$ cat src/rtl/spi_pkg.sv
// Shared types and helpers for the configurable SPI master.
package spi_pkg;

    typedef enum logic [1:0] {IDLE, SETUP, XFER, HOLD} spi_state_e;

    // SPI modes encoded as {CPOL, CPHA}
    localparam logic [1:0] MODE0 = 2'b00;
    localparam logic [1:0] MODE1 = 2'b01;
    localparam logic [1:0] MODE2 = 2'b10;
    localparam logic [1:0] MODE3 = 2'b11;

    function automatic int cs_width(input int num_cs);
        return (num_cs > 1) ? $clog2(num_cs) : 1;
    endfunction

endpackage

$ cat src/rtl/spi_master_cfg_if.sv
// SPI pin bundle: master modport drives SCK/CS/MOSI, slave modport drives MISO.
interface spi_master_cfg_if #(parameter int NUM_CS = 1);
    logic              spi_sck;
    logic [NUM_CS-1:0] spi_cs_n;
    logic              spi_mosi;
    logic              spi_miso;

    modport master (output spi_sck, spi_cs_n, spi_mosi, input spi_miso);
    modport slave  (input spi_sck, spi_cs_n, spi_mosi, output spi_miso);
endinterface

$ cat src/rtl/spi_clk_div.sv
// Half-period tick generator; counter is parked at zero while disabled.
module spi_clk_div #(
    parameter int CLK_DIV = 5
) (
    input  logic sys_clk,
    input  logic sys_rst_n,
    input  logic en,
    output logic tick
);
    localparam int CW = $clog2(CLK_DIV);
    localparam logic [CW-1:0] LAST = CW'(CLK_DIV - 1);

    logic [CW-1:0] cnt;

    assign tick = en && (cnt == LAST);

    always_ff @(posedge sys_clk or negedge sys_rst_n) begin
        if (!sys_rst_n)       cnt <= '0;
        else if (!en || tick) cnt <= '0;
        else                  cnt <= cnt + 1'b1;
    end
endmodule

$ cat src/rtl/spi_master_cfg.sv
// Full-duplex SPI master: configurable width, divider, mode, bit order and CS count.
module spi_master_cfg
    import spi_pkg::*;
#(
    parameter int DATA_W    = 24,
    parameter int CLK_DIV   = 5,
    parameter int NUM_CS    = 1,
    parameter bit CPOL      = 1'b0,
    parameter bit CPHA      = 1'b0,
    parameter bit MSB_FIRST = 1'b1,
    localparam int CS_W     = cs_width(NUM_CS)
) (
    input  logic              sys_clk,
    input  logic              sys_rst_n,
    input  logic              start,
    input  logic [DATA_W-1:0] tx_data,
    input  logic [CS_W-1:0]   cs_sel,
    output logic              busy,
    output logic              done,
    output logic [DATA_W-1:0] rx_data,
    spi_master_cfg_if.master  spi
);
    localparam int CNT_W = $clog2(2*DATA_W + 1);
    localparam logic [CNT_W-1:0] LAST = CNT_W'(2*DATA_W - 1);
    localparam logic [1:0] MODE = {CPOL, CPHA};
    localparam bit LEAD_SAMPLE = (MODE == MODE0) || (MODE == MODE2);

    spi_state_e        state, state_n;
    logic              tick, lead, last_tick;
    logic [CNT_W-1:0]  bit_cnt;
    logic [DATA_W-1:0] tx_sh, rx_sh;
    logic              sck, mosi;
    logic [NUM_CS-1:0] cs_n;

    function automatic logic first_bit(input logic [DATA_W-1:0] v);
        return MSB_FIRST ? v[DATA_W-1] : v[0];
    endfunction

    function automatic logic [DATA_W-1:0] shift_out(input logic [DATA_W-1:0] v);
        return MSB_FIRST ? {v[DATA_W-2:0], 1'b0} : {1'b0, v[DATA_W-1:1]};
    endfunction

    function automatic logic [DATA_W-1:0] shift_in(input logic [DATA_W-1:0] v, input logic b);
        return MSB_FIRST ? {v[DATA_W-2:0], b} : {b, v[DATA_W-1:1]};
    endfunction

    spi_clk_div #(.CLK_DIV(CLK_DIV)) u_div (
        .sys_clk   (sys_clk),
        .sys_rst_n (sys_rst_n),
        .en        (state != IDLE),
        .tick      (tick)
    );

    // bit_cnt holds ticks already taken, so an even count means the next tick is leading
    assign lead      = ~bit_cnt[0];
    assign last_tick = (bit_cnt == LAST);

    always_ff @(posedge sys_clk or negedge sys_rst_n) begin
        if (!sys_rst_n) state <= IDLE;
        else            state <= state_n;
    end

    always_comb begin
        state_n = state;
        case (state)
            IDLE:    if (start)             state_n = SETUP;
            SETUP:   if (tick)              state_n = XFER;
            XFER:    if (tick && last_tick) state_n = HOLD;
            HOLD:    if (tick)              state_n = IDLE;
            default:                        state_n = IDLE;
        endcase
    end

    always_ff @(posedge sys_clk or negedge sys_rst_n) begin
        if (!sys_rst_n) begin
            sck     <= CPOL;
            cs_n    <= '1;
            mosi    <= 1'b0;
            busy    <= 1'b0;
            done    <= 1'b0;
            rx_data <= '0;
            tx_sh   <= '0;
            rx_sh   <= '0;
            bit_cnt <= '0;
        end else begin
            done <= 1'b0;
            case (state)
                IDLE: if (start) begin
                    busy    <= 1'b1;
                    tx_sh   <= tx_data;
                    rx_sh   <= '0;
                    bit_cnt <= '0;
                    // out-of-range selects match no line, so the frame runs with CS idle
                    for (int i = 0; i < NUM_CS; i++) cs_n[i] <= (cs_sel != CS_W'(i));
                    if (!CPHA) mosi <= first_bit(tx_data);
                end
                XFER: if (tick) begin
                    sck     <= ~sck;
                    bit_cnt <= bit_cnt + 1'b1;
                    if (lead) begin
                        if (LEAD_SAMPLE) rx_sh <= shift_in(rx_sh, spi.spi_miso);
                        else begin
                            mosi  <= first_bit(tx_sh);
                            tx_sh <= shift_out(tx_sh);
                        end
                    end else begin
                        if (!LEAD_SAMPLE) rx_sh <= shift_in(rx_sh, spi.spi_miso);
                        else if (!last_tick) begin
                            mosi  <= first_bit(shift_out(tx_sh));
                            tx_sh <= shift_out(tx_sh);
                        end
                    end
                end
                HOLD: if (tick) begin
                    cs_n    <= '1;
                    mosi    <= 1'b0;
                    rx_data <= rx_sh;
                    done    <= 1'b1;
                    busy    <= 1'b0;
                end
                default: ;
            endcase
        end
    end

    assign spi.spi_sck  = sck;
    assign spi.spi_cs_n = cs_n;
    assign spi.spi_mosi = mosi;
endmodule

$ cat src/flat_wrapper.sv
// flat-port wrapper written by rule: the top's interface ports become plain ports
module spi_master_cfg_flat import spi_pkg::*;
#(
    parameter int DATA_W    = 24,
    parameter int CLK_DIV   = 5,
    parameter int NUM_CS    = 1,
    parameter bit CPOL      = 1'b0,
    parameter bit CPHA      = 1'b0,
    parameter bit MSB_FIRST = 1'b1,
    localparam int CS_W     = cs_width(NUM_CS)
)
  (sys_clk, sys_rst_n, start, tx_data, cs_sel, busy, done, rx_data, spi_spi_sck, spi_spi_cs_n, spi_spi_mosi, spi_spi_miso);
  spi_master_cfg_if #(.NUM_CS(NUM_CS)) spi_i ();
  input  logic sys_clk;
  input  logic sys_rst_n;
  input  logic start;
  input  logic [DATA_W-1:0] tx_data;
  input  logic [CS_W-1:0] cs_sel;
  output logic busy;
  output logic done;
  output logic [DATA_W-1:0] rx_data;
  output wire logic [$bits(spi_i.spi_sck)-1:0] spi_spi_sck;
  output wire logic [$bits(spi_i.spi_cs_n)-1:0] spi_spi_cs_n;
  output wire logic [$bits(spi_i.spi_mosi)-1:0] spi_spi_mosi;
  input wire logic [$bits(spi_i.spi_miso)-1:0] spi_spi_miso;
  assign spi_spi_sck = spi_i.spi_sck;
  assign spi_spi_cs_n = spi_i.spi_cs_n;
  assign spi_spi_mosi = spi_i.spi_mosi;
  assign spi_i.spi_miso = spi_spi_miso;
  spi_master_cfg #(.DATA_W(DATA_W), .CLK_DIV(CLK_DIV), .NUM_CS(NUM_CS), .CPOL(CPOL), .CPHA(CPHA), .MSB_FIRST(MSB_FIRST)) u_core (.sys_clk(sys_clk), .sys_rst_n(sys_rst_n), .start(start), .tx_data(tx_data), .cs_sel(cs_sel), .busy(busy), .done(done), .rx_data(rx_data), .spi(spi_i));
endmodule
$ cat config.mk
export PLATFORM = asap7
export DESIGN_NAME = spi_master_cfg_flat
export DESIGN_NICKNAME = d
export VERILOG_FILES = /design/src/rtl/spi_pkg.sv /design/src/rtl/spi_master_cfg_if.sv /design/src/rtl/spi_clk_div.sv /design/src/rtl/spi_master_cfg.sv /design/src/flat_wrapper.sv
export SDC_FILE = /design/constraint.sdc
export NUM_CORES = 1
export LEC_CHECK = 0
export ABC_AREA = 1
export BUFFER_PORTS_ARGS = -buffer_cell BUFx2_ASAP7_75t_R
export CORE_MARGIN = 2.5
export CORE_UTILIZATION = 30
export CORNER = WC
export DETAILED_ROUTE_END_ITERATION = 7
export GPL_TIMING_DRIVEN = 0
export HOLD_SLACK_MARGIN = 2.0
export PLACE_DENSITY = 0.6
export REMOVE_ABC_BUFFERS = 1
export SLEW_MARGIN = 0
export SYNTH_ARGS = -nofsm -noshare
export SYNTH_HDL_FRONTEND = slang
export SYNTH_SLANG_ARGS = --single-unit
$ cat constraint.sdc
# times in ps, capacitances in fF
create_clock -name sys_clk -period 360 [get_ports sys_clk]
set_input_delay 72 -clock sys_clk [delete_from_list [all_inputs] [get_ports sys_clk]]
set_output_delay 72 -clock sys_clk [all_outputs]
set_load 0.5 [all_outputs]
# Yosys cells after proc, flatten, opt, wreduce, memory -nomap -nowiden
# Cells that the tools add are included.
word_totals:
  output_inout_bits: 29
  in_bits: 29
  wordCells: 75
  ff_bits: 87
classes:
  reduce_logical: 17
  add_sub_neg: 2
  bitwise_logic: 1
  n_eq_ne: 13
  n_mux: 31
op_table:
  columns: ["op", "n"]
  rows:
  - ["23-bit two-way mux", 4]
  - ["24-bit two-way mux", 3]
  - ["24-bit case mux with 2 select lines", 1]
  - ["23-bit case mux with 2 select lines", 1]
  - ["6-bit two-way mux", 2]
  - ["6-bit case mux with 2 select lines", 1]
  - ["1-bit two-way mux", 10]
  - ["2-bit by 1-bit inequality test with 1-bit output (second input constant)", 5]
  - ["2-bit two-way mux", 4]
  - ["2-bit case mux with 4 select lines", 1]
  - ["4-bit AND reduction", 2]
  - ["6-bit by 1-bit adder with 6-bit output (second input constant)", 1]
  - ["6-bit == test (second input constant)", 1]
  - ["2-bit inequality test (second input constant)", 3]
  - ["3-bit AND reduction", 2]
  - ["6-bit AND reduction", 1]
  - ["2-bit nonzero test", 3]
  - ["5-bit AND reduction", 1]
  - ["2-bit == test (second input constant)", 2]
  - ["1-bit case mux with 2 select lines", 2]
  - ["2-bit AND reduction", 2]
  - ["3-bit by 1-bit adder with 3-bit output (second input constant)", 1]
  - ["3-bit == test (second input constant)", 1]
  - ["3-bit two-way mux", 1]
  - ["8 further kinds", 9]

# Longest topological paths before layout
# Gate-level depths: netlist of run 1.
logic_depth:
  ltp_word: 5
  depth_mapped: 9
  mapped_depth_nobuf: 7

# Modules after synthesis
# A second synthesis of run 1 with hierarchy kept.
unflattened:
  cells_unflattened: 446
  area_unflattened_um2: 66.499
modules_own_cells:
  columns: ["module", "n_inst", "area_per_inst_um2", "seq_area_each_um2", "cells_each"]
  rows:
  - ["spi_master_cfg", 1, 64.181, 31.843, 430]
  - ["spi_clk_div", 1, 2.318, 1.137, 16]

# Least setup slack after synthesis of run 1
# Ideal clock, no wire load.
synth_path:
  kind: "register to register"
  from: "register u_core.u_div.cnt[2]"
  to: "register u_core.rx_sh[10]"
  path_buffers: 2
  setup_slack_ps: -52.3
  stages_incl_launch_ff: 9
  period_less_slack_ps: 412.3
  t_required_ps: 321.5
  setup_time_ps: 38.5
  arrival_time_ps: 373.8
  cell_sequence: "DFFASRHQNx1 -> INVx1 -> NAND3x1 -> NOR2x2 -> INVx1 -> AO21x1 -> BUFx3 -> BUFx3 -> OAI21x1"
synth_via:
  elab_chain_cells: 4
synth_rtl:
  columns: ["item", "line", "rtl"]
  rows:
  - ["from (decl)", "spi_clk_div.sv:13", "logic [CW-1:0] cnt;"]
  - ["from (signal assigned)", "spi_clk_div.sv:20", "else cnt <= cnt + 1'b1;"]
  - ["3-bit == test", "spi_clk_div.sv:15", "assign tick = en && (cnt == LAST);"]
  - ["1-bit logical AND", "spi_clk_div.sv:15", null]
  - ["2-bit by 1-bit inequality test with 1-bit output (no line)", null, null]
  - ["4-bit AND reduction (no line)", null, null]
  - ["to (signal assigned)", "spi_master_cfg.sv:101", "if (LEAD_SAMPLE) rx_sh <= shift_in(rx_sh, spi.spi_miso);"]
  - ["to (signal assigned)", "spi_master_cfg.sv:107", "if (!LEAD_SAMPLE) rx_sh <= shift_in(rx_sh, spi.spi_miso);"]
  - ["to (decl)", "spi_master_cfg.sv:31", "logic [DATA_W-1:0] tx_sh, rx_sh;"]
# Every way passes these cells.
# A chain may end at the register's enable or synchronous reset.

# Worst setup path in the final report of run 1
layout_path:
  from: "register u_core.state[1]"
  to: "register u_core.rx_sh[17]"
layout_via:
  elab_chain_cells: 4
  elab_cells_between_ends: 10
  cone_classes: "4 x eq/ne; 1 x mux; 5 x reduce/logical"
layout_rtl:
  columns: ["item", "line", "rtl"]
  rows:
  - ["from (decl)", "spi_master_cfg.sv:28", "spi_state_e state, state_n;"]
  - ["from (signal assigned)", "spi_master_cfg.sv:60", "else state <= state_n;"]
  - ["2-bit nonzero test", "spi_master_cfg.sv:50", ".en (state != IDLE),"]
  - ["1-bit logical AND", "spi_clk_div.sv:15", null]
  - ["2-bit by 1-bit inequality test with 1-bit output (no line)", null, null]
  - ["4-bit AND reduction (no line)", null, null]
# Several ways; a longest one is shown, not always the timed one.

==> results of run 1 <==
-- per-stage QoR --
step | TNS, ps | worst slack, ps | util [%]
floorplan | -26047 | -434 | -
global placement | -33772 | -544 | 34.6
detailed placement | -11193 | -242 | 36.1
CTS | -659 | -22.5 | 40.7
global route | -2489 | -41.9 | 41.9
finish | -1663 | -30.5 | 41.9
-- final cells by class --
type / instances / area [um2]
Fill cell: 1017 / 125
Multi-Input combinational cell: 254 / 28.8
Clock buffer: 13 / 1.68
Timing Repair Buffer: 139 / 14.7
Inverter: 92 / 4.34
Tie cell: 87 / 3.81
Tap cell: 108 / 3.15
Timing Repair inverter: 3 / 0.335
Sequential cell: 87 / 33.0
Clock inverter: 3 / 0.262
-- layout by cell type (no fill, tap or decap), types with 3 or more instances in the layout --
master and instances:
NOR2x1 37, NAND3x2 3, TIEHIx1 87, BUFx12f 9, OAI21x1 99, BUFx4 10
XOR2x2 3, INVx5 3, INVx1 84, AO21x1 48, INVx2 4, DFFASRHQNx1 87
NAND2x1 5, NAND2x2 11, AOI21x1 4, BUFx6f 29, BUFx2 84, BUFx3 12
OA21x2 4, INVx4 5, NOR2x2 22, AND3x1 3
-- state kept, by name, summed over array words and instances (netlist names), 2 cells and up --
register,cells
u_core.rx_data,24
u_core.rx_sh,24
u_core.tx_sh,23
u_core.bit_cnt,6
u_core.u_div.cnt,3
u_core.state,2
-- per-layer routing --
layer,track usage (%),part of all wire (%),up-vias
M3,8.56,50,195
M6,0,0,0
M7,0,0,-
M2,9.22,38,2629
M5,2.46,7.0,0
M1,-,-,1778
M4,1.05,5.7,66
-- what timing repair did --
item	in CTS	in global routing
setup buffers	45	12
setup endpoints to repair	84	72
resized for setup	68	34
cloned	7	5
endpoints found under the hold margin	28	0
pin swaps	29	13
hold buffers	3	0
-- worst max path at each step --
stage / startpoint / end / slack, ps / depth (start not counted)
2_1_floorplan: u_core.state[0]$_DFFE_PN0P_ / u_core.tx_sh[10]$_DFFE_PN0P_ / -434 / 7
3_3_place_gp: u_core.state[0]$_DFFE_PN0P_ / u_core.tx_sh[1]$_DFFE_PN0P_ / -544 / 7
3_5_place_dp: u_core.state[1]$_DFFE_PN0P_ / u_core.tx_sh[13]$_DFFE_PN0P_ / -242 / 7
4_1_cts: u_core.state[1]$_DFFE_PN0P_ / u_core.tx_sh[11]$_DFFE_PN0P_ / -23 / 9
5_1_grt: u_core.state[1]$_DFFE_PN0P_ / u_core.rx_sh[9]$_DFFE_PN0P_ / -42 / 9
6_report: u_core.state[1]$_DFFE_PN0P_ / u_core.rx_sh[17]$_DFFE_PN0P_ / -31 / 9
-- critical path, cell delays in order (launching register included) --
cell and delay (ps):
DFFASRHQNx1 98, BUFx6f 42, INVx5 14, NAND2x2 26, BUFx6f 35, NOR2x2 16, INVx2 15, AO21x2 48
BUFx6f 39, OAI21x1 20
-- power by group through the flow --
stage / logic, mW / registers [mW] / clock network [mW]
floorplan: 0.00721 / 0.152 / 0
global placement: 0.0164 / 0.152 / 0
detailed placement: 0.0186 / 0.152 / 0
CTS: 0.0193 / 0.147 / 0.152
global route: 0.0211 / 0.147 / 0.158
finish: 0.0196 / 0.147 / 0.148
-- kinds of logic (layout without fill, tap and decap cells) --
group / count (synthesis) / count (layout) / share of synthesized area, %
compound gates: 160 / 160 / 26.3
buf+inv: 119 / 250 / 9.81
flops: 87 / 87 / 50.3
simple gates: 87 / 91 / 12.8
xor+xnor: 3 / 3 / 0.734
other cells: 1 / 87 / 0.0667
==> results by group, run 1 <==
Final layout
  – Final Instance Area: approximately 90 um2
  – Share of layout cells above drive strength 1: 31.6%
  – Synthesis-to-finish area growth: 37.4%
  – Ant diodes: 0
  – Final std cells w/o fill: roughly 800
  – Layout Nets: 702

Worst setup path
  – Reg2reg path depth: 9
  – Critical path class: reg -> reg
  – Critical Path End Type: flop
  – CP Launch Type: flop
  – Data required time at the worst endpoint: 425 ps
  – FF-to-FF Start: u_core.state[1]$_DFFE_PN0P_
  – Worst Path Max Fanout: 10
  – Worst R2R End: u_core.rx_sh[17]$_DFFE_PN0P_
  – Reg2reg setup slack: -31 ps
  – Arrival time worst endpoint: around 460 ps

Routing
  – DR pass1 iterations: 4
  – # DRC: 0
  – Via count: about 4700
  – DR WL/cell: 1.80 um
  – DRT antenna net count: 0
  – DR WL M4: 81 um
  – Starting DRT DRC Count: between 100 and 150
  – Vias per Instance: 5.94
  – M2 Routed Length: around 530 um
  – Total Wirelength: 1420 um
  – M3 WL: 704 um

Die
  – Top Ports: 58
  – Die Ht: 19.8 um
  – Initial Utilization: 30.5%
  – Die width: 19.8 um
  – Die area: 391 um2
  – Rows: 54
  – Core ar.: 215 um2

Power
  – Combinational cell fraction of total power: 6.2%
  – Pint: 224 uW
  – Sw Pwr: 90.1 uW
  – Leakage: 1340 nW
  – Max IR drop VDD: 0.00196 V
  – Clock power frac: 47.0%
  – Total power: 315 uW
  – Flop pwr share: 46.7%
  – PD cells: 3500 nW/um2
  – Switching Fraction: 28.6%

Run
  – Max-cap viol count: 0

Timing
  – RSZ-0062 raised after global routing: true
  – Max Freq: 2560 MHz
  – Fin crit share: 108%
  – Min Tclk post-route: 391 ps
  – Worst-Margin Slew: 115 ps
  – WHS: 7.89 ps
  – Final Hold Fails: 0
  – Fin worst setup slack: -30.5 ps
  – Final setup vio count: 80
  – Clock skew: roughly 6.7 ps
  – Final Max Tran Viols: 0
  – Relative slew slack: 64.0%

Clock network
  – Clock Latency Late Sink: approximately 95 ps
  – Number of buffers created by CTS: 9
  – Root buffer cell: BUFx4
  – Worst-path clk slew: 40 ps
  – CTS max path bufs: 2
  – CTS sink count: 87
  – CTS tree: built
  – Htree depth: 3

Synthesis
  – Sequential fraction of the synthesis area: 50.3%
  – Top_reg_cell synth: DFFASRHQNx1
  – Number of synthesized register bits: slightly below 90
  – Netlist Area Pre-Place: 65.6 um2
  – Yosys top cell area share: 50.3%
  – Post-synth ARST share: 100%
  – Count leader, synth: OAI21x1
  – Synth cell count leaders: OAI21x1 (99), INVx1 (88), DFFASRHQNx1 (87)
  – Post-synth top area cell: DFFASRHQNx1
  – Synth Area per Inst: 0.143 um2
  – Synth area leaders: DFFASRHQNx1 (50%), OAI21x1 (18%), NOR2x1 (7.7%), AO21x1 (6.5%), INVx1 (5.9%)
  – Synth Warn #: 1
  – Synthesized instance count: 457
  – Unique cell type count in the Yosys netlist: 27

Status
  – Failing checks: setup timing
  – Status: complete, but fails checks

Global routing
  – Largest net degree at the start of global routing: 32
  – Total track usage: 4.35%
  – First-pass GRT wire length: 2200 um
  – Total gr overflow: 0
  – Number of global-route vias before repair: 4411

Placed design
  – RePlAce Congestion: about 0.52
  – Post-DP HPWL: between 900 and 1000 um
  – DP Area: 77.6 um2
  – Port bufs: 57
  – Cell count after placement: 701

Worst hold path
  – Hold WC Path Type: in -> async
Power figures use the tool's default switching activity.
==> run 2, diff against run 1 <==
--- a/config.mk
+++ b/config.mk
@@ -8,12 +8,12 @@
 export ABC_AREA = 1
 export BUFFER_PORTS_ARGS = -buffer_cell BUFx2_ASAP7_75t_R
 export CORE_MARGIN = 2.5
-export CORE_UTILIZATION = 30
+export CORE_UTILIZATION = 35
 export CORNER = WC
 export DETAILED_ROUTE_END_ITERATION = 7
 export GPL_TIMING_DRIVEN = 0
 export HOLD_SLACK_MARGIN = 2.0
-export PLACE_DENSITY = 0.6
+export PLACE_DENSITY = 0.66
 export REMOVE_ABC_BUFFERS = 1
 export SLEW_MARGIN = 0
 export SYNTH_ARGS = -nofsm -noshare
==> run 2 against run 1 <==
Net effect: sequential power about the same; largest cell class unchanged; critical endpoint is now u_core.tx_sh[21]$_DFFE_PN0P_; setup slack gained 1.9 ps; via count about the same; clock power down 11%; the run still ends with setup timing unresolved; combinational power barely moved; final cell count down 0.38%; design area is 1.5% lower; clock-buffer cell count unchanged; hold slack gained 7.0 ps.
==> results by group, run 2 (synthesis gave the netlist of run 1 again) <==
Status
  – Status: complete, but fails checks
  – Failing checks: setup timing

Power
  – Max IR drop VDD: 0.00141 V (-28%)
  – Flop pwr share: 49.2% (+2.5 points)
  – Switching Fraction: 29.2% (+0.61 points)
  – Combinational cell fraction of total power: 6.5% (+0.3 points)
  – PD cells: 3370 nW/um2 (-3.5%)
  – Clock power frac: 44.2% (-2.8 points)
  – Leakage: 1300 nW (-3.4%)
  – Pint: 210 uW (-5.8%)
  – Sw Pwr: 87.4 uW (-3.0%)

Global routing
  – First-pass GRT wire length: 2170 um (-1.5%)
  – Number of global-route vias before repair: 4366 (-1.0%)
  – Total gr overflow: 0 (unchanged)
  – Largest net degree at the start of global routing: 40 (+25%)
  – Total track usage: 4.81% (+0.46 points)

Run
  – Max-cap viol count: 0 (unchanged)

Die
  – Die width: 18.7 um (-5.5%)
  – Die area: 349 um2 (-11%)
  – Top Ports: 58 (unchanged)
  – Initial Utilization: 36.4% (+5.9 points)
  – Core ar.: 180 um2 (-16%)
  – Rows: 49 (-9.3%)
  – Die Ht: 18.7 um (-5.5%)

Worst hold path
  – WHS Path Cells: 4
  – Hold WC Path Type: in -> reg
  – Hold worst-path end: u_core.tx_sh[0]$_DFFE_PN0P_
  – Hold wc startpoint: tx_data[0]

Timing
  – Fin crit share: 108% (-0.52 points)
  – WHS: 14.9 ps (+7.02 ps)
  – Relative slew slack: 73.3% (+9.3 points)
  – Clock skew: 6.79 ps (+0.126 ps)
  – Final Hold Fails: 0 (unchanged)
  – Final setup vio count: 64 (-20%)
  – Fin worst setup slack: -28.7 ps (+1.87 ps)
  – Worst-Margin Slew: 85.4 ps (-29.9 ps)
  – RSZ-0062 raised after global routing: true
  – Min Tclk post-route: 389 ps (-1.87 ps)
  – Final Max Tran Viols: 0 (unchanged)
  – Max Freq: 2570 MHz (+0.48%)

Worst setup path
  – Reg2reg path depth: 8 (-1)
  – Worst Path Max Fanout: 6 (-4)
  – Slowest stage delay, CP: 111 ps (+13 ps)
  – Crit path cell chain: BUFx3, NAND3x2, OAI21x1, BUFx6f, NAND2x2, BUFx6f, OAI21x1, OAI21x1
  – FF-to-FF Start: u_core.u_div.cnt[0]$_DFF_PN0_
  – Data required time at the worst endpoint: 426 ps (about the same)
  – Most frequent CP cell: OAI21x1
  – Slowest cell on the critical path: DFFASRHQNx1
  – CP Launch Type: flop
  – Reg2reg setup slack: -29 ps (+2 ps)
  – Critical path class: reg -> reg
  – Critical Path End Type: flop
  – Worst R2R End: u_core.tx_sh[21]$_DFFE_PN0P_
  – Arrival time worst endpoint: 455 ps (about the same)

Final layout
  – Synthesis-to-finish area growth: 35.3%
  – Layout Nets: 710 (+1.1%)
  – Multi-input gate area: 27.8 um2 (-3.3%)
  – Final Instance Area: 88.7 um2 (-1.5%)
  – Share of layout cells above drive strength 1: 29.8% (-1.8 points)
  – Fill cells: 865 (-15%)
  – Ant diodes: 0 (unchanged)
  – Most common library cell in the layout ignoring fill and taps: BUFx2
  – Commonest non-fill, non-tap cells in the layout: BUFx2 (103), OAI21x1 (99), DFFASRHQNx1 (87), TIEHIx1 (87), INVx1 (86)
  – Register Area: 33.0 um2 (unchanged)
  – Biggest regs: u_core.rx_data (24), u_core.rx_sh (24), u_core.tx_sh (23)

Clock network
  – CTS max path bufs: 2 (unchanged)
  – Htree depth: 3 (unchanged)
  – Root buffer cell: BUFx4
  – Worst-path clk slew: 40 ps (about the same)
  – Number of buffers created by CTS: 9 (unchanged)
  – Clock Latency Late Sink: 95 ps (about the same)
  – CTS sink count: 87 (unchanged)
  – CTS tree: built

Routing
  – Total Wirelength: 1360 um (-3.8%)
  – DRT antenna net count: 0 (unchanged)
  – DR WL M4: 96 um (+19%)
  – Starting DRT DRC Count: 70 (-40%)
  – M3 WL: 690 um (-2.0%)
  – Vias per Instance: 5.96 (+0.40%)
  – M2 Routed Length: 497 um (-6.6%)
  – Max layer used: M5
  – DR pass1 iterations: 4 (unchanged)
  – DR WL/cell: 1.74 um (-3.4%)
  – # DRC: 0 (unchanged)
  – Via count: 4669 (+0.021%)

Placed design
  – Post-DP HPWL: 902 um (-6.0%)
  – Port bufs: 57 (unchanged)
  – DP Area: 77.4 um2 (-0.23%)
  – RePlAce Congestion: 0.516 (-0.54%)
## run 2: per-stage QoR
stage | instances | setup TNS, ps | power (mW) | util [%] | setup WS [ps]
floorplan | 516 | -26047 | 0.159 | - | -434
global placement | 671 | -33618 | 0.169 | 41.1 | -549
detailed placement | 691 | -11138 | 0.170 | 43.0 | -244
CTS | 753 | -926 | 0.302 | 47.5 | -22.7
global route | 783 | -1767 | 0.310 | 49.3 | -38.1
finish | 783 | -1163 | 0.299 | 49.3 | -28.7
## run 2: final cells by class
class | instances | area share, %
sequential | 87 | 37.2
multi-input combinational | 254 | 31.4
timing repair buffer | 147 | 16.8
inverter | 92 | 4.85
tie | 87 | 4.29
tap | 98 | 3.22
clock buffer | 13 | 1.63
timing repair inverter | 3 | 0.460
clock inverter | 2 | 0.197
## run 2: worst max path at each step
stage | startpoint | endpoint | slack, ps | depth (start not counted)
6_report | u_core.u_div.cnt[0]$_DFF_PN0_ | u_core.tx_sh[21]$_DFFE_PN0P_ | -29 | 8
5_1_grt | u_core.state[1]$_DFFE_PN0P_ | u_core.tx_sh[16]$_DFFE_PN0P_ | -38 | 8
4_1_cts | u_core.state[1]$_DFFE_PN0P_ | u_core.tx_sh[2]$_DFFE_PN0P_ | -23 | 9
3_5_place_dp | u_core.state[1]$_DFFE_PN0P_ | u_core.tx_sh[2]$_DFFE_PN0P_ | -244 | 7
3_3_place_gp | u_core.state[0]$_DFFE_PN0P_ | u_core.tx_sh[2]$_DFFE_PN0P_ | -549 | 7
2_1_floorplan | u_core.state[0]$_DFFE_PN0P_ | u_core.tx_sh[10]$_DFFE_PN0P_ | -434 | 7
## run 2: repair_timing
item / in CTS / in global routing
endpoints found under the hold margin: 14 / 0
setup buffers: 37 / 30
hold buffers: 4 / 0
resized for setup: 52 / 13
cloned: 7 / 0
pin swaps: 25 / 21
endpoints found under the setup margin: 83 / 75
## run 2: power by group through the flow
stage	logic (mW)	clock network, mW	registers, mW
final	0.0196	0.132	0.147
after global routing	0.0210	0.142	0.147
after CTS	0.0194	0.135	0.147
after detailed placement	0.0185	0	0.152
after global placement	0.0164	0	0.152
after floorplan	0.00721	0	0.152
## run 2: worst max-delay path: cells and delay by family (launching register included)
family | cells | cell delay [ps]
AO/OA/AOI/OAI | 3 | 71
buffers and inverters | 3 | 120
flip-flops | 1 | 111
AND/OR/NAND/NOR | 2 | 53
## run 2: layer usage
metal | vias up | GRT usage [%]
M1 | 1793 | -
M2 | 2614 | 10.1
M3 | 201 | 9.61
M4 | 61 | 1.33
M5 | 0 | 2.47
M6 | 0 | 0
M7 | - | 0
==> run 3, diff against run 2 <==
--- a/config.mk
+++ b/config.mk
@@ -5,7 +5,6 @@
 export SDC_FILE = /design/constraint.sdc
 export NUM_CORES = 1
 export LEC_CHECK = 0
-export ABC_AREA = 1
 export BUFFER_PORTS_ARGS = -buffer_cell BUFx2_ASAP7_75t_R
 export CORE_MARGIN = 2.5
 export CORE_UTILIZATION = 35
==> run 3 against run 2 <==
Net effect: the flow still finishes with violations (setup timing); combinational power rose to 21 times the previous value; clock skew up 1.1 ps; largest cell class unchanged; highest routed layer unchanged; area after synthesis decreased by 7.1%; non-clock buffer count is 45 lower; critical path depth shrank 1; clock power fell by 8%.
==> results by group, run 3 <==
Placed design
  – RePlAce Congestion: 0.519 (+0.50%)
  – Post-DP HPWL: 822 um (-8.9%)
  – Port bufs: 57 (unchanged)

Final layout
  – Layout Nets: 586 (-17%)
  – Ant diodes: 0 (unchanged)
  – Register Area: 33.0 um2 (unchanged)
  – Share of layout cells above drive strength 1: 31.8% (+2.1 points)
  – Fin util: 45.7% (-3.6 points)
  – Multi-input gate area: 24.6 um2 (-12%)
  – Fill cells: 841 (-2.8%)
  – Commonest non-fill, non-tap cells in the layout: DFFASRHQNx1 (87), TIEHIx1 (87), BUFx2 (70)
  – Biggest regs: u_core.rx_data (24), u_core.rx_sh (24), u_core.tx_sh (23)
  – Synthesis-to-finish area growth: 27.7%

Worst setup path
  – Arrival time worst endpoint: 482 ps (+28 ps)
  – CP Launch Type: flop
  – FF-to-FF Start: u_core.state[1]$_DFFE_PN0P_
  – CP top delay family: buffers and inverters
  – Worst Path Max Fanout: 6 (unchanged)
  – Most frequent CP cell: BUFx6f
  – Slowest cell on the critical path: DFFASRHQNx1
  – Critical Path End Type: flop
  – Reg2reg path depth: 7 (-1)
  – Worst R2R End: u_core.tx_sh[16]$_DFFE_PN0P_
  – Crit path cell chain: BUFx6f, BUFx6f, OR3x1, OA211x2, BUFx6f, AND4x1, AOI21x1
  – Reg2reg setup slack: -60 ps (-31 ps)
  – Data required time at the worst endpoint: 423 ps (-4 ps)
  – WP buf/inv: 3 (unchanged)
  – Critical path class: reg -> reg
  – Slowest stage delay, CP: 98 ps (-13 ps)

Timing
  – RSZ-0062 raised after global routing: true
  – Final setup vio count: 74 (+16%)
  – Fin crit share: 117% (+8.7 points)
  – Worst-Margin Slew: 114 ps (+28.1 ps)
  – Relative slew slack: 64.5% (-8.8 points)
  – Fin worst setup slack: -59.9 ps (-31.2 ps)
  – Final Max Tran Viols: 0 (unchanged)
  – WHS: 9.73 ps (-5.17 ps)
  – Max Freq: 2380 MHz (-7.4%)
  – Min Tclk post-route: 420 ps (+31.2 ps)
  – Final Hold Fails: 0 (unchanged)
  – Clock skew: 7.94 ps (+1.15 ps)

Clock network
  – Root buffer cell: BUFx4
  – CTS sink count: 87 (unchanged)
  – Htree depth: 3 (unchanged)
  – Clock Latency Late Sink: 95 ps (about the same)
  – Number of buffers created by CTS: 9 (unchanged)
  – CTS max path bufs: 2 (unchanged)
  – Worst-path clk slew: 40 ps (about the same)
  – CTS tree: built

Synthesis
  – Synthesized instance count: 379 (-17%)
  – Synth area leaders: DFFASRHQNx1 (54%), NAND2x1 (7.6%), OAI22x1 (5.7%), OA21x2 (5.2%), AND4x1 (3.9%)
  – Post-synth top area cell: DFFASRHQNx1
  – Synth Warn #: 1 (unchanged)
  – Sequential fraction of the synthesis area: 54.2% (+3.9 points)
  – Top_reg_cell synth: DFFASRHQNx1
  – Post-synth ARST share: 100% (unchanged)
  – Number of synthesized register bits: 87 (unchanged)
  – Netlist Area Pre-Place: 60.9 um2 (-7.1%)
  – Synth Area per Inst: 0.161 um2 (+12%)
  – Yosys top cell area share: 54.2% (+3.9 points)
  – Synth cell count leaders: DFFASRHQNx1 (87), NAND2x1 (53), INVx1 (39)
  – Count leader, synth: DFFASRHQNx1
  – Unique cell type count in the Yosys netlist: 32 (+19%)

Global routing
  – Largest net degree at the start of global routing: 38 (-5.0%)
  – Number of global-route vias before repair: 4057 (-7.1%)
  – Total gr overflow: 0 (unchanged)
  – Total track usage: 5.19% (+0.37 points)
  – First-pass GRT wire length: 2170 um (+0.37%)

Power
  – PD cells: 12700 nW/um2 (+280%)
  – Max IR drop VDD: 0.00369 V (+160%)
  – Leakage: 775 nW (-40%)
  – Total power: 988 uW (+230%)

Worst hold path
  – Hold WC Path Type: in -> reg
  – Hold wc startpoint: start
  – WHS Path Cells: 2 (-2)
  – Hold worst-path end: u_core.tx_sh[0]$_DFFE_PN0P_

Routing
  – DRT antenna net count: 0 (unchanged)
  – DR pass1 iterations: 4 (unchanged)
  – Total Wirelength: 1380 um (+1.5%)
  – # DRC: 0 (unchanged)
  – Via count: 4347 (-6.9%)
  – Vias per Instance: 6.64 (+11%)
  – DR WL/cell: 2.11 um (+21%)
  – Starting DRT DRC Count: 136 (+94%)

Status
  – Failing checks: setup timing
  – Status: complete, but fails checks

Die
  – Initial Utilization: 35.8% (-0.62 points)
  – Rows: 48 (-2.0%)
  – Die width: 18.2 um (-2.7%)
  – Top Ports: 58 (unchanged)
  – Core ar.: 170 um2 (-5.5%)
  – Die area: 331 um2 (-5.2%)
  – Die Ht: 18.2 um (-2.7%)

Run
  – Max-cap viol count: 0 (unchanged)
==> run 3: cell types whose count changed in the layout (fill, tap and decap cells not counted), sizes merged, moves of 5 or more <==
| cell | previous run | this run |
|---|---|---|
| OA21 | 4 | 34 |
| INV | 97 | 42 |
| NAND2 | 16 | 61 |
| OAI21 | 99 | 9 |
| NOR2 | 59 | 4 |
| AOI21 | 4 | 20 |
| OR3 | 2 | 23 |
| OAI22 | 1 | 24 |
| AO21 | 49 | 8 |
| BUF | 160 | 114 |
| NAND3 | 5 | 0 |
| AND4 | 1 | 23 |
==> run 3: power by group <==
| group | internal, mW | total (mW) | switching [mW] |
|---|---|---|---|
| clock network | 0.0528 | 0.122 | 0.0695 |
| logic | 0.224 | 0.420 | 0.195 |
| registers | 0.366 | 0.446 | 0.0802 |
| total | 0.642 | 0.988 | 0.345 |
==> run 3: cell families after synthesis <==
| logic type | Yosys count | share of synthesized area, % |
|---|---|---|
| buf+inv | 72 | 7.83 |
| simple gates | 116 | 17.7 |
| other cells | 1 | 0.0718 |
| compound gates | 99 | 19.2 |
| flops | 87 | 54.2 |
| xor+xnor | 4 | 1.05 |
==> run 3: stage by stage <==
step                      worst slack, ps  std cells  area, um2  TNS [ps]
after global routing                -67.2        655       77.7     -3081
after CTS                           -57.4        652       77.2     -2300
after global placement               -375        586       68.6    -22581
after floorplan                      -288        433       61.7    -15306
final                               -59.9        655       77.7     -2442
after detailed placement             -365        592       70.1    -16545
==> run 3: worst max path at each step <==
| stage | start | endpoint | slack [ps] | cells past startpoint |
|---|---|---|---|---|
| 4_1_cts | u_core.state[1]$_DFFE_PN0P_ | u_core.tx_sh[16]$_DFFE_PN0P_ | -57 | 7 |
| 2_1_floorplan | u_core.state[1]$_DFFE_PN0P_ | u_core.tx_sh[0]$_DFFE_PN0P_ | -288 | 5 |
| 3_5_place_dp | u_core.state[0]$_DFFE_PN0P_ | u_core.tx_sh[0]$_DFFE_PN0P_ | -365 | 5 |
| 6_report | u_core.state[1]$_DFFE_PN0P_ | u_core.tx_sh[16]$_DFFE_PN0P_ | -60 | 7 |
| 5_1_grt | u_core.state[1]$_DFFE_PN0P_ | u_core.tx_sh[10]$_DFFE_PN0P_ | -67 | 7 |
| 3_3_place_gp | u_core.state[1]$_DFFE_PN0P_ | u_core.tx_sh[0]$_DFFE_PN0P_ | -375 | 5 |
==> run 3: routing by layer <==
layer	vias up	routed length, um	track usage [%]
M6	0	0	0
M7	-	0	0
M1	1562	-	-
M3	266	683	10.2
M2	2453	487	11.0
M4	66	138	2.02
M5	0	75	2.11
==> run 3: timing repair <==
action | 4_1_cts | 5_1_grt
setup buffers | 30 | 1
resized for setup | 36 | 7
gates cloned | 13 | 0
hold endpoints to repair | 16 | 2
pin swaps | 31 | 13
hold buffers | 4 | 2
endpoints found under the setup margin | 82 | 78
==> run 3: final cells by class <==
| cell class | instances | share of cell area, % |
|---|---|---|
| Sequential cell | 87 | 42.4 |
| Multi-Input combinational cell | 229 | 31.7 |
| Timing Repair Buffer | 102 | 13.1 |
| Tie cell | 87 | 4.90 |
| Tap cell | 96 | 3.60 |
| Inverter | 40 | 2.36 |
| Clock buffer | 12 | 1.73 |
| Clock inverter | 1 | 0.0938 |
| Timing Repair inverter | 1 | 0.0750 |
==> run 3: worst register-to-register path, delay by kind of cell, from the launching register on <==
family	cells	stage delay, ps
AO/OA/AOI/OAI	2	103
buffers and inverters	3	111
flip-flops	1	98
AND/OR/NAND/NOR	2	77
